==> config.mk <==
export PLATFORM = ihp-sg13g2
export DESIGN_NAME = counter_timer_ctrl_flat
export DESIGN_NICKNAME = d
export VERILOG_FILES = /design/src/rtl/counter_timer_ctrl_if.sv /design/src/rtl/counter_timer_ctrl.sv /design/src/flat_wrapper.sv
export SDC_FILE = /design/constraint.sdc
export NUM_CORES = 1
export LEC_CHECK = 0
export CAP_MARGIN = 20
export CORE_MARGIN = 22
export CORE_UTILIZATION = 55
export CTS_CLUSTER_DIAMETER = 60
export DETAILED_ROUTE_END_ITERATION = 10
export DONT_BUFFER_PORTS = 1
export GPL_ROUTABILITY_DRIVEN = 0
export MAX_ROUTING_LAYER = Metal4
export PLACE_DENSITY = 0.78
export RECOVER_POWER = 25
export SKIP_LAST_GASP = 1
export SLEW_MARGIN = 0
export SYNTH_ARGS = -nofsm -noshare
export SYNTH_HDL_FRONTEND = slang
export SYNTH_SLANG_ARGS = --single-unit
==> constraint.sdc <==
create_clock -name clk -period 0.9 [get_ports clk]
set_input_delay 0.045 -clock clk [delete_from_list [all_inputs] [get_ports clk]]
set_output_delay 0.045 -clock clk [all_outputs]
set_load 0.05 [all_outputs]
==> src/rtl/counter_timer_ctrl_if.sv <==
// Handshake bundle between the config side, the counter datapath and counter_timer_ctrl.
// The controller sits on the slave modport; the driving environment uses master.
interface counter_timer_ctrl_if #(
   parameter int unsigned WIDTH       = 4,
   parameter int unsigned PRESC_WIDTH = 8
);
   logic                   start_i;
   logic                   stop_i;
   logic                   periodic_i;
   logic [WIDTH-1:0]       reload_i;
   logic [PRESC_WIDTH-1:0] presc_i;
   logic                   cnt_overflow_i;
   logic                   cnt_load_o;
   logic [WIDTH-1:0]       cnt_val_o;
   logic                   cnt_en_o;
   logic                   busy_o;
   logic                   done_o;

   modport master (
      output start_i, stop_i, periodic_i, reload_i, presc_i, cnt_overflow_i,
      input  cnt_load_o, cnt_val_o, cnt_en_o, busy_o, done_o
   );

   modport slave (
      input  start_i, stop_i, periodic_i, reload_i, presc_i, cnt_overflow_i,
      output cnt_load_o, cnt_val_o, cnt_en_o, busy_o, done_o
   );
endinterface

==> src/rtl/counter_timer_ctrl.sv <==
// Sequencer for one counter: loads the reload value, paces increments with a prescaler,
// and turns the counter's sticky overflow into a one-cycle done pulse (one-shot or periodic).
module counter_timer_ctrl #(
   parameter int unsigned WIDTH       = 4,
   parameter int unsigned PRESC_WIDTH = 8
) (
   input logic                clk,
   input logic                rst,
   counter_timer_ctrl_if.slave bus
);

   localparam logic [1:0] StIdle = 2'd0;
   localparam logic [1:0] StLoad = 2'd1;
   localparam logic [1:0] StRun  = 2'd2;
   localparam logic [1:0] StDone = 2'd3;

   logic [1:0]             state_q, state_d;
   logic [WIDTH-1:0]       reload_q, reload_d;
   logic [PRESC_WIDTH-1:0] presc_q, presc_d;
   logic                   periodic_q, periodic_d;
   logic [PRESC_WIDTH-1:0] psc_q, psc_d;
   logic                   tick;

   assign tick = (psc_q == presc_q);

   always_comb begin
      state_d    = state_q;
      reload_d   = reload_q;
      presc_d    = presc_q;
      periodic_d = periodic_q;
      psc_d      = psc_q;
      case (state_q)
         StIdle: begin
            if (bus.start_i && !bus.stop_i) begin
               reload_d   = bus.reload_i;
               presc_d    = bus.presc_i;
               periodic_d = bus.periodic_i;
               state_d    = StLoad;
            end
         end
         StLoad: begin
            psc_d   = '0;
            state_d = StRun;
         end
         StRun: begin
            psc_d = tick ? '0 : psc_q + PRESC_WIDTH'(1);
            if (bus.cnt_overflow_i) begin
               state_d = StDone;
            end
         end
         StDone: begin
            state_d = periodic_q ? StLoad : StIdle;
         end
         default: begin
            state_d = StIdle;
         end
      endcase
      // Abort wins over everything, including a same-cycle start.
      if (bus.stop_i) begin
         state_d = StIdle;
      end
   end

   always_ff @(posedge clk) begin
      if (rst) begin
         state_q    <= StIdle;
         reload_q   <= '0;
         presc_q    <= '0;
         periodic_q <= 1'b0;
         psc_q      <= '0;
      end else begin
         state_q    <= state_d;
         reload_q   <= reload_d;
         presc_q    <= presc_d;
         periodic_q <= periodic_d;
         psc_q      <= psc_d;
      end
   end

   assign bus.cnt_val_o  = reload_q;
   assign bus.cnt_load_o = (state_q == StLoad);
   assign bus.busy_o     = (state_q != StIdle);
   assign bus.done_o     = (state_q == StDone);
   // Gated by overflow so the counter can never step past its wrap point.
   assign bus.cnt_en_o   = (state_q == StRun) && tick && !bus.cnt_overflow_i;

endmodule

==> src/flat_wrapper.sv <==
// flat-port wrapper written by rule: the top's interface ports become plain ports
module counter_timer_ctrl_flat 
#(
   parameter int unsigned WIDTH       = 4,
   parameter int unsigned PRESC_WIDTH = 8
)
  (clk, rst, bus_start_i, bus_stop_i, bus_periodic_i, bus_reload_i, bus_presc_i, bus_cnt_overflow_i, bus_cnt_load_o, bus_cnt_val_o, bus_cnt_en_o, bus_busy_o, bus_done_o);
  counter_timer_ctrl_if #(.WIDTH(WIDTH), .PRESC_WIDTH(PRESC_WIDTH)) bus_i ();
  input logic clk;
  input logic rst;
  input wire logic [$bits(bus_i.start_i)-1:0] bus_start_i;
  input wire logic [$bits(bus_i.stop_i)-1:0] bus_stop_i;
  input wire logic [$bits(bus_i.periodic_i)-1:0] bus_periodic_i;
  input wire logic [$bits(bus_i.reload_i)-1:0] bus_reload_i;
  input wire logic [$bits(bus_i.presc_i)-1:0] bus_presc_i;
  input wire logic [$bits(bus_i.cnt_overflow_i)-1:0] bus_cnt_overflow_i;
  output wire logic [$bits(bus_i.cnt_load_o)-1:0] bus_cnt_load_o;
  output wire logic [$bits(bus_i.cnt_val_o)-1:0] bus_cnt_val_o;
  output wire logic [$bits(bus_i.cnt_en_o)-1:0] bus_cnt_en_o;
  output wire logic [$bits(bus_i.busy_o)-1:0] bus_busy_o;
  output wire logic [$bits(bus_i.done_o)-1:0] bus_done_o;
  assign bus_i.start_i = bus_start_i;
  assign bus_i.stop_i = bus_stop_i;
  assign bus_i.periodic_i = bus_periodic_i;
  assign bus_i.reload_i = bus_reload_i;
  assign bus_i.presc_i = bus_presc_i;
  assign bus_i.cnt_overflow_i = bus_cnt_overflow_i;
  assign bus_cnt_load_o = bus_i.cnt_load_o;
  assign bus_cnt_val_o = bus_i.cnt_val_o;
  assign bus_cnt_en_o = bus_i.cnt_en_o;
  assign bus_busy_o = bus_i.busy_o;
  assign bus_done_o = bus_i.done_o;
  counter_timer_ctrl #(.WIDTH(WIDTH), .PRESC_WIDTH(PRESC_WIDTH)) u_core (.clk(clk), .rst(rst), .bus(bus_i));
endmodule
==> impl_metrics.csv, run 1 <==
group,metric,value,unit
power,leakage,71.5,nW
detailed_routing,dr_wl_metal4,416,um
detailed_routing,vias,1291,
sta,drv_slew,0,
grt,grt_pass1_vias,1234,
placement,io_buffers,0,
setup_path,worst_setup_path_end_kind,"output pin",
setup_path,worstPathRequired,0.85,ns
logic_synthesis,synth_seq_cells,23,
worst_hold_path,min-delay-path-class,"primary input to flip-flop",
sta,setup_ws,-0.244,ns
detailed_routing,drc,0,
detailed_routing,drt-metal2-wl,2830,um
power,switching_share,18.1,%
power,p_sw,0.000366,W
cts,clk_latency,0.21,ns
cts,cts_sinks,23,
setup_path,crit_arrival,1.10,ns
logic_synthesis,synthDistinctLibCells,28,
cts,cts_root_buffer,"buf_2",
power,ir_worst_vdd,0.0103,V
logic_synthesis,seq_area_frac_synth,49.4,%
run_status,status,"complete, but fails checks",
worst_hold_path,hold_path_end,"u_core.psc_q[6]",
logic_synthesis,post_synth.cell_area_avg,15.7,um2
power,combPwrFrac,11.9,%
floorplan,coreArea,0.00389,mm2
floorplan,fp.dieH,108,um
sta,tightest_slew,0.232,ns
setup_path,rrSetupSlack,-0.17,ns
sta,finalHoldViolCount,0,
logic_synthesis,syn_inst,145,
cts,cts_max_level,2,
sta,min_period,1.14,ns
placement,postPlaceCellArea,0.00267,mm2
sta,skew,0.0117,ns
detailed_routing,routedWlPerCell,22.2,um
cells_and_area,area_delta_synth_final,39.0,%
cts,cts_tree,"done",
setup_path,crit_type,"flip-flop to output pin",
grt,grt_pass1_wl,7880,um
grt,grt_max_degree,18,
sta,setup_viol,13,
grt,grt_antenna_before_repair,0,
floorplan,ios,26,
setup_path,r2r_end,"u_core.psc_q[7]",
logic_synthesis,ys_warn_count,1,
sta,drv_fanout,0,
detailed_routing,wl,5200,um
placement,place_hpwl,3340,um
floorplan,initial_core_util,58.7,%
cells_and_area,fin_nets,251,
cells_and_area,insertedDiodeCount,0,
power,internal_power,0.00166,W
detailed_routing,drt_iter0_drc,122,
setup_path,reg2reg_from,"u_core.psc_q[1]",
detailed_routing,wl_metal3,1950,um
worst_hold_path,min_from,"rst",
floorplan,die_width,108,um
detailed_routing,ant_nets,0,
floorplan,dieArea,0.0118,mm2
flow_run,max-cap-violations,0,
power,power.total,0.00203,W
setup_path,ff2ff_path_depth,7,
sta,period_share,127,%
setup_path,path_max_fanout,3,
run_status,failed_checks,"negative setup slack",
grt,grt_overflow,0,
cts,numCtsBuffers,5,
cts,cts.path.max_buffers,2,
sta,rsz0062_at_grt,"yes",
sta,slew_headroom,90.7,%
power,clkPwrFrac,17.9,%
logic_synthesis,syn-cell-area,0.00228,mm2
setup_path,start_kind,"flip-flop",
detailed_routing,dr.pass1.iters,4,
cells_and_area,drive_gt1_share,18.4,%
detailed_routing,viasPerCell,5.52,
cts,cts.clk_slew.worst_paths,0.07,ns
cells_and_area,final_cell_area,0.00317,mm2
worst_hold_path,hold_path_depth,3,
power,seqPwrFrac,70.2,%
power,power_density,639,mW/mm2
floorplan,taps,0,
sta,clock.fmax,874,MHz
grt,track_usage,8.35,%
floorplan,placement_rows,16,
==> critical path, stage by stage, from the launching register on <==
cell and delay [ns]:
dfrbpq_2 0.21, xor2_1 0.12, nor4_2 0.17, buf_1 0.11, nand2_2 0.06, nor3_2 0.12
buf_8 0.11
==> worst max-delay path by stage <==
stage	startpoint	to	slack, ns	cells after the start
finish	u_core.psc_q[3]	bus_cnt_en_o	-0.24	6
global placement	u_core.psc_q[7]	bus_cnt_en_o	-0.04	6
global route	u_core.psc_q[3]	bus_cnt_en_o	-0.32	6
CTS	u_core.psc_q[1]	bus_cnt_en_o	-0.24	6
detailed placement	u_core.psc_q[3]	u_core.psc_q[1]	-0.08	6
floorplan	u_core.psc_q[4]	bus_cnt_en_o	-0.03	4
==> synthesized netlist by cell type <==
cell type / number / share of area [%]
a21oi_1: 21 / 8.3
a21oi_2: 1 / 0.64
and2_1: 3 / 1.2
and4_2: 1 / 0.72
buf_1: 1 / 0.32
buf_2: 3 / 1.2
buf_8: 2 / 2.1
dfrbpq_1: 23 / 49
inv_1: 6 / 1.4
mux2_2: 1 / 0.87
nand2_1: 36 / 11
nand2b_1: 1 / 0.40
nand2b_2: 1 / 0.64
nand3_1: 2 / 0.79
nand3b_1: 1 / 0.56
nand4_1: 1 / 0.48
nor2_1: 5 / 1.6
nor2b_1: 7 / 2.8
nor2b_2: 1 / 0.56
nor3_1: 5 / 2.0
nor3_2: 1 / 0.72
nor4_1: 1 / 0.48
nor4_2: 2 / 1.9
o21ai_1: 8 / 3.2
or2_1: 1 / 0.40
or3_1: 1 / 0.56
tiehi: 1 / 0.32
xor2_1: 8 / 5.1
==> kinds of logic (layout without fill, tap and decap cells) <==
group                  Yosys count  count (layout)  synth area share, %
buffers and inverters           12              79                 5.01
multiplexers                     1               1                0.874
AND/OR/NAND/NOR                 70              70                 27.2
AO/OA/AOI/OAI                   30              30                 12.2
other                            1              23                0.318
flip-flops                      23              23                 49.4
XOR/XNOR                         8               8                 5.09
==> cell usage in the layout, fill, tap and decap left out, types with 6 or more instances in the layout <==
| cell type | instances |
|---|---|
| dfrbpq_2 | 9 |
| nand2_1 | 35 |
| buf_1 | 41 |
| dlygate4sd3_1 | 16 |
| buf_2 | 11 |
| nor2b_1 | 6 |
| tiehi | 23 |
| o21ai_1 | 8 |
| xor2_1 | 8 |
| a21oi_1 | 17 |
| dfrbpq_1 | 14 |
| inv_1 | 6 |
==> flip-flops by register name, summed over array words and instances, names as in the netlist <==
| register | flops |
|---|---|
| u_core.state_q | 2 |
| u_core.psc_q | 8 |
| u_core.bus.cnt_val_o | 4 |
| u_core.periodic_q | 1 |
| u_core.presc_q | 8 |
==> layer usage <==
layer | part of all wire (%) | up-vias | GRT usage [%]
Metal5 | 0 | - | -
Metal4 | 8.0 | 0 | 0.723
Metal3 | 38 | 60 | 7.85
Metal2 | 54 | 579 | 16.6
Metal1 | - | 652 | -
==> power groups by stage <==
stage | Combinational [W] | Clock [W] | Sequential [W]
floorplan | 0.000112 | 0 | 0.00146
global placement | 0.000149 | 0 | 0.00145
detailed placement | 0.000154 | 0 | 0.00145
CTS | 0.000218 | 0.000374 | 0.00142
global route | 0.000261 | 0.000410 | 0.00142
finish | 0.000241 | 0.000363 | 0.00142
==> timing repair <==
action                     4_1_cts  5_1_grt
pin swaps                       13        6
setup buffers                   10        5
resized for setup               11       11
setup endpoints to repair       22       24
hold endpoints to repair        17        1
hold buffers                    15        1
==> stage by stage <==
stage	hold slack, ns	setup WS (ns)	util [%]	setup TNS, ns	std cells
finish	0.0256	-0.244	81.5	-1.43	234
global route	0.0122	-0.322	81.5	-2.55	234
CTS	0.0106	-0.240	79.2	-1.10	227
detailed placement	0.106	-0.0836	68.6	-0.541	196
global placement	0.106	-0.0396	68.6	-0.170	196
floorplan	0.104	-0.0323	-	-0.0959	167
==> area by class of cell <==
class | count | area (um2)
tie cells | 23 | 167
flip-flops and latches | 23 | 1140
clock buffers | 7 | 59.9
inverters | 6 | 34.5
clock inverters | 1 | 5.44
fillers | 132 | 719
multi-input cells | 109 | 1090
repair buffers | 65 | 675
(Power assumes the default switching activity.)
==> inputs of run 2 (changes only) <==
==> constraint.sdc (replaced) <==
create_clock -name clk -period 0.9 [get_ports clk]
set_input_delay 0.135 -clock clk [delete_from_list [all_inputs] [get_ports clk]]
set_output_delay 0.135 -clock clk [all_outputs]
set_load 0.05 [all_outputs]
==> run 2 against run 1 <==
  * The flow still finishes with violations (negative setup slack)
  * Routed wire length fell by 3.4%
  * Sequential power barely moved
  * Clock power barely moved
  * Setup slack got worse by 0.064 ns
  * Die area did not move
  * Core utilization rose by 1.5 points
  * Non-clock buffer count rose by 1
  * Final area rose by 1.9%
  * Global-route usage fell by 0.63 points
  * Clock-buffer cell count did not move
  * Highest routed layer unchanged
==> impl_metrics.csv, run 2 (same netlist as run 1, synthesis figures left out) <==
group,metric,value,unit
run_status,status,"complete, but fails checks",
run_status,failed_checks,"negative setup slack",
floorplan,taps,0,
cells_and_area,fin_nets,252,
setup_path,worstPathRequired,0.76,ns
cells_and_area,final_cell_area,0.00323,mm2
detailed_routing,viasPerCell,5.24,
cells_and_area,layout_commonest_cell,"buf_1",
grt,grt_pass1_wl,7150,um
grt,track_usage,7.72,%
detailed_routing,routedWlPerCell,21.4,um
detailed_routing,wl,5020,um
sta,slew_headroom,90.9,%
cts,numCtsBuffers,5,
setup_path,worst_setup_path_end_kind,"output pin",
cts,cts_tree,"done",
sta,setup_ws,-0.308,ns
sta,min_period,1.21,ns
detailed_routing,vias,1231,
sta,skew,0.0159,ns
sta,tightest_slew,0.228,ns
worst_hold_path,hold_path_end,"u_core.presc_q[3]",
worst_hold_path,min_from,"bus_presc_i[3]",
floorplan,fp.dieH,108,um
flow_run,max-cap-violations,0,
cts,cts_max_level,2,
placement,place_hpwl,3320,um
cells_and_area,final.fill_count,141,
cells_and_area,seq_area,0.00114,mm2
setup_path,path_max_fanout,2,
grt,grt_pass1_vias,1143,
setup_path,start_kind,"flip-flop",
floorplan,initial_core_util,58.7,%
detailed_routing,drc,0,
grt,grt_antenna_before_repair,0,
worst_hold_path,min-delay-path-class,"primary input to flip-flop",
cells_and_area,drive_gt1_share,27.2,%
sta,period_share,134,%
cells_and_area,area_delta_synth_final,41.6,%
worst_hold_path,hold_path_depth,2,
sta,clock.fmax,828,MHz
cells_and_area,multi_input_area,0.00116,mm2
floorplan,dieArea,0.0118,mm2
sta,setup_viol,25,
grt,grt_overflow,0,
detailed_routing,drt_iter0_drc,71,
power,power_density,630,mW/mm2
sta,hold_ws,0.0304,ns
placement,postPlaceCellArea,0.00268,mm2
grt,grt_max_degree,18,
power,ir_worst_vdd,0.00789,V
cells_and_area,layout_common_cells,"47 x buf_1, 25 x nand2_1, 23 x tiehi, 14 x dfrbpq_1, 13 x a21oi_2",
sta,drv_slew,0,
detailed_routing,dr.pass1.iters,4,
setup_path,r2r_end,"u_core.psc_q[1]",
placement,io_buffers,0,
floorplan,placement_rows,16,
floorplan,die_width,108,um
cts,cts_sinks,23,
sta,drv_fanout,0,
cts,cts.path.max_buffers,2,
cts,clk_latency,0.21,ns
cells_and_area,insertedDiodeCount,0,
cts,cts_root_buffer,"buf_2",
setup_path,rrSetupSlack,-0.19,ns
sta,rsz0062_at_grt,"yes",
floorplan,ios,26,
setup_path,reg2reg_from,"u_core.presc_q[1]",
sta,finalHoldViolCount,0,
setup_path,ff2ff_path_depth,7,
detailed_routing,ant_nets,0,
cts,cts.clk_slew.worst_paths,0.08,ns
power,leakage,67.7,nW
setup_path,crit_type,"flip-flop to output pin",
setup_path,crit_arrival,1.07,ns
floorplan,coreArea,0.00389,mm2
run 2: cell count changes in the layout (fill, tap and decap cells not counted), sizes merged:
cell,before,now
buf,56,66
dlygate4sd3,16,7
run 2: report_power, final:
part	internal, W	total (W)	switching [W]
combinational	0.000114	0.000252	0.000139
sequential	0.00141	0.00142	0.0000123
clock	0.000139	0.000363	0.000223
total	0.00166	0.00204	0.000374
run 2: timing repair:
item / 4_1_cts / 5_1_grt
endpoints found under the hold margin: 17 / 5
pin swaps: 13 / 19
resized for setup: 18 / 33
setup buffers: 17 / 12
hold buffers: 2 / 5
setup endpoints to repair: 21 / 26
run 2: stage by stage:
step | total power (W) | util, % | setup slack, ns | setup TNS (ns) | instances
final | 0.00204 | 83.1 | -0.308 | -2.32 | 235
after global routing | 0.00211 | 83.1 | -0.370 | -3.83 | 235
after CTS | 0.00198 | 74.9 | -0.293 | -1.42 | 218
after detailed placement | 0.00160 | 68.9 | -0.107 | -0.685 | 198
after global placement | 0.00160 | 68.9 | -0.0560 | -0.260 | 198
after floorplan | 0.00157 | - | -0.122 | -0.186 | 167
run 2: layer usage:
| layer | GRT usage [%] | wire length, um | vias up |
|---|---|---|---|
| Metal1 | - | - | 654 |
| Metal2 | 14.3 | 2910 | 549 |
| Metal3 | 8.33 | 1900 | 28 |
| Metal4 | 0.281 | 208 | 0 |
| Metal5 | - | 0 | - |
run 2: area by class of cell:
class / count / share of cell area [%]
clock buffers: 7 / 1.85
clock inverters: 1 / 0.168
inverters: 6 / 1.18
multi-input cells: 109 / 35.8
flip-flops and latches: 23 / 35.4
tie cells: 23 / 5.17
repair buffers: 66 / 20.4
run 2: worst max-delay path by stage:
stage                                 end         startpoint  cells past startpoint  slack [ns]
final                        bus_cnt_en_o  u_core.presc_q[1]                      5       -0.31
after global routing         bus_cnt_en_o    u_core.psc_q[3]                      5       -0.37
after global placement    u_core.psc_q[6]    u_core.psc_q[3]                      6       -0.06
after detailed placement  u_core.psc_q[1]    u_core.psc_q[3]                      6       -0.11
after CTS                    bus_cnt_en_o    u_core.psc_q[1]                      5       -0.29
after floorplan              bus_cnt_en_o    u_core.psc_q[4]                      4       -0.12
run 2: critical path, stage by stage (launching register included):
cell and delay [ns]:
dfrbpq_2 0.21, xor2_1 0.11, nor4_2 0.20, nand2_2 0.10, nor3_2 0.12, buf_8 0.12
==> inputs of run 3 (changes only) <==
- CORE_UTILIZATION: 55 -> 38
- PLACE_DENSITY: 0.78 -> 0.56
- clock period: 0.9 -> 1.16 ns (I/O delays scaled with it)
==> run 3 against run 2 <==
  * The flow still finishes with violations (negative setup slack)
  * Die area increased by 26%
  * Sequential share of layout area increased by 7.9 points
  * First-iteration DRC count decreased by 7.0%
  * Flip-flop and latch count unchanged
  * Global-route usage decreased by 1.9 points
  * Setup slack improved by 0.26 ns
  * Clock power decreased by 9.4%
  * Clock-buffer cell count decreased by 2
  * Critical path depth unchanged
  * Critical path type unchanged
==> impl_metrics.csv, run 3 (same netlist as run 1, synthesis figures left out) <==
group,metric,value,unit
setup_path,slowest_delay,0.21,ns
setup_path,crit_family,"simple AND/OR/NAND/NOR gates",
cts,cts.path.max_buffers,2,
detailed_routing,routedWlPerCell,21.6,um
power,p_sw,0.000254,W
sta,setup_ws,-0.0485,ns
setup_path,worstPathRequired,0.99,ns
sta,slew_headroom,90.2,%
placement,io_buffers,0,
grt,grt_max_degree,20,
setup_path,crit_chain,"xor2_1, nor4_2, nand2_2, nor3_2, buf_8",
worst_hold_path,min-delay-path-class,"primary input to flip-flop",
cells_and_area,final_cell_area,0.00263,mm2
placement,place_hpwl,3220,um
power,ir_worst_vdd,0.0111,V
detailed_routing,dr_wl_metal4,61,um
flow_run,max-cap-violations,0,
detailed_routing,dr.pass1.iters,4,
power,internal_power,0.00131,W
detailed_routing,drc,0,
setup_path,crit_arrival,1.03,ns
power,clkPwrFrac,21.1,%
sta,min_period,1.21,ns
grt,track_usage,5.80,%
floorplan,placement_rows,20,
grt,grt_overflow,0,
sta,clock.fmax,827,MHz
cts,cts_sinks,23,
floorplan,coreArea,0.00584,mm2
power,leakage,207,nW
detailed_routing,wl_metal3,1790,um
floorplan,taps,0,
setup_path,crit_buf_inv,1,
setup_path,path_max_fanout,3,
floorplan,dieArea,0.0148,mm2
setup_path,crit_type,"flip-flop to output pin",
cells_and_area,layout_common_cells,"35 x nand2_1, 23 x tiehi, 20 x a21oi_1, 17 x buf_1, 16 x dfrbpq_1",
floorplan,fp.dieH,122,um
sta,tightest_slew,0.247,ns
grt,grt_antenna_before_repair,0,
cts,clk_latency,0.19,ns
cts,cts_tree,"done",
cts,cts.clk_slew.worst_paths,0.04,ns
setup_path,worst_setup_path_end_kind,"output pin",
placement,postPlaceCellArea,0.00247,mm2
sta,skew,0.00145,ns
floorplan,initial_core_util,39.1,%
detailed_routing,drt-metal2-wl,2190,um
cells_and_area,fin_nets,206,
run_status,failed_checks,"negative setup slack",
cts,ctsHoldBuffers,0,
sta,fin_tns_setup,-0.0485,ns
floorplan,ios,26,
sta,setup_viol,1,
detailed_routing,viasPerCell,5.44,
setup_path,start_kind,"flip-flop",
cells_and_area,insertedDiodeCount,0,
detailed_routing,ant_nets,0,
setup_path,cp_slowest_cell,"dfrbpq_2",
sta,drv_slew,0,
grt,grt_pass1_wl,6560,um
grt,grt_pass1_vias,1056,
power,combPwrFrac,7.1,%
detailed_routing,wl,4040,um
cts,cts_root_buffer,"buf_4",
cells_and_area,drive_gt1_share,13.9,%
cts,numCtsBuffers,5,
power,seqPwrFrac,71.9,%
cells_and_area,layout_commonest_cell,"nand2_1",
detailed_routing,drt_iter0_drc,66,
power,switching_share,16.3,%
power,power_density,593,mW/mm2
cts,cts_max_level,2,
floorplan,die_width,122,um
run_status,status,"complete, but fails checks",
sta,rsz0062_at_grt,"yes",
sta,period_share,104,%
sta,finalHoldViolCount,0,
detailed_routing,vias,1018,
detailed_routing,top_layer_used,"Metal4",
cells_and_area,area_delta_synth_final,15.3,%
sta,drv_fanout,0,
==> run 3: cell types whose count changed in the layout (fill, tap and decap cells not counted), moves of 5 or more <==
cell           change
buf_1             -30
buf_2             -10
nand2_2           -10
a21oi_2           -11
a21oi_1           +11
dlygate4sd3_1      -7
nand2_1           +10
buf_8              -5
==> run 3: final cells by class <==
class | instances | area (um2)
sequential | 23 | 1140
multi-input combinational | 109 | 1050
clock buffer | 5 | 72.6
tie | 23 | 167
fill | 370 | 3210
clock inverter | 1 | 5.44
inverter | 6 | 32.7
timing repair buffer | 20 | 165
==> run 3: worst paths after layout <==
| path | start | endpoint | slack, ns | cells past startpoint |
|---|---|---|---|---|
| min | rst | u_core.presc_q[7] | 0.03 | 1 |
| max | u_core.psc_q[0] | bus_cnt_en_o | -0.05 | 5 |
| max reg2reg | u_core.psc_q[0] | u_core.psc_q[3] | 0.07 | 7 |
| min reg2reg | u_core.psc_q[7] | u_core.psc_q[7] | 0.30 | 2 |
==> run 3: metrics by stage <==
step | instances | hold WS, ns | power, W | util [%] | setup WS, ns
6_report | 187 | 0.0325 | 0.00156 | 45.1 | -0.0485
2_1_floorplan | 167 | 0.233 | 0.00121 | - | 0.0366
4_1_cts | 188 | 0.0312 | 0.00158 | 44.9 | -0.0526
5_1_grt | 187 | 0.0230 | 0.00162 | 45.1 | -0.0929
3_3_place_gp | 173 | 0.236 | 0.00123 | 42.3 | 0.114
3_5_place_dp | 173 | 0.238 | 0.00123 | 42.3 | 0.0502
==> run 3: repair_timing <==
item | CTS | global route
resized for setup | 4 | 6
endpoints found under the setup margin | 1 | 5
pin swaps | 4 | 4
setup buffers | 9 | 1
==> run 3: layer usage <==
layer / vias up / GRT usage (%)
Metal1: 561 / -
Metal2: 443 / 10.3
Metal3: 14 / 6.75
Metal4: 0 / 0
Metal5: - / -
==> run 3: power groups by stage <==
| stage | registers (W) | logic [W] | clock network [W] |
|---|---|---|---|
| final | 0.00112 | 0.000110 | 0.000329 |
| after CTS | 0.00112 | 0.000111 | 0.000346 |
| after global routing | 0.00112 | 0.000124 | 0.000371 |
| after floorplan | 0.00113 | 0.0000840 | 0 |
| after global placement | 0.00113 | 0.0000914 | 0 |
| after detailed placement | 0.00114 | 0.0000934 | 0 |
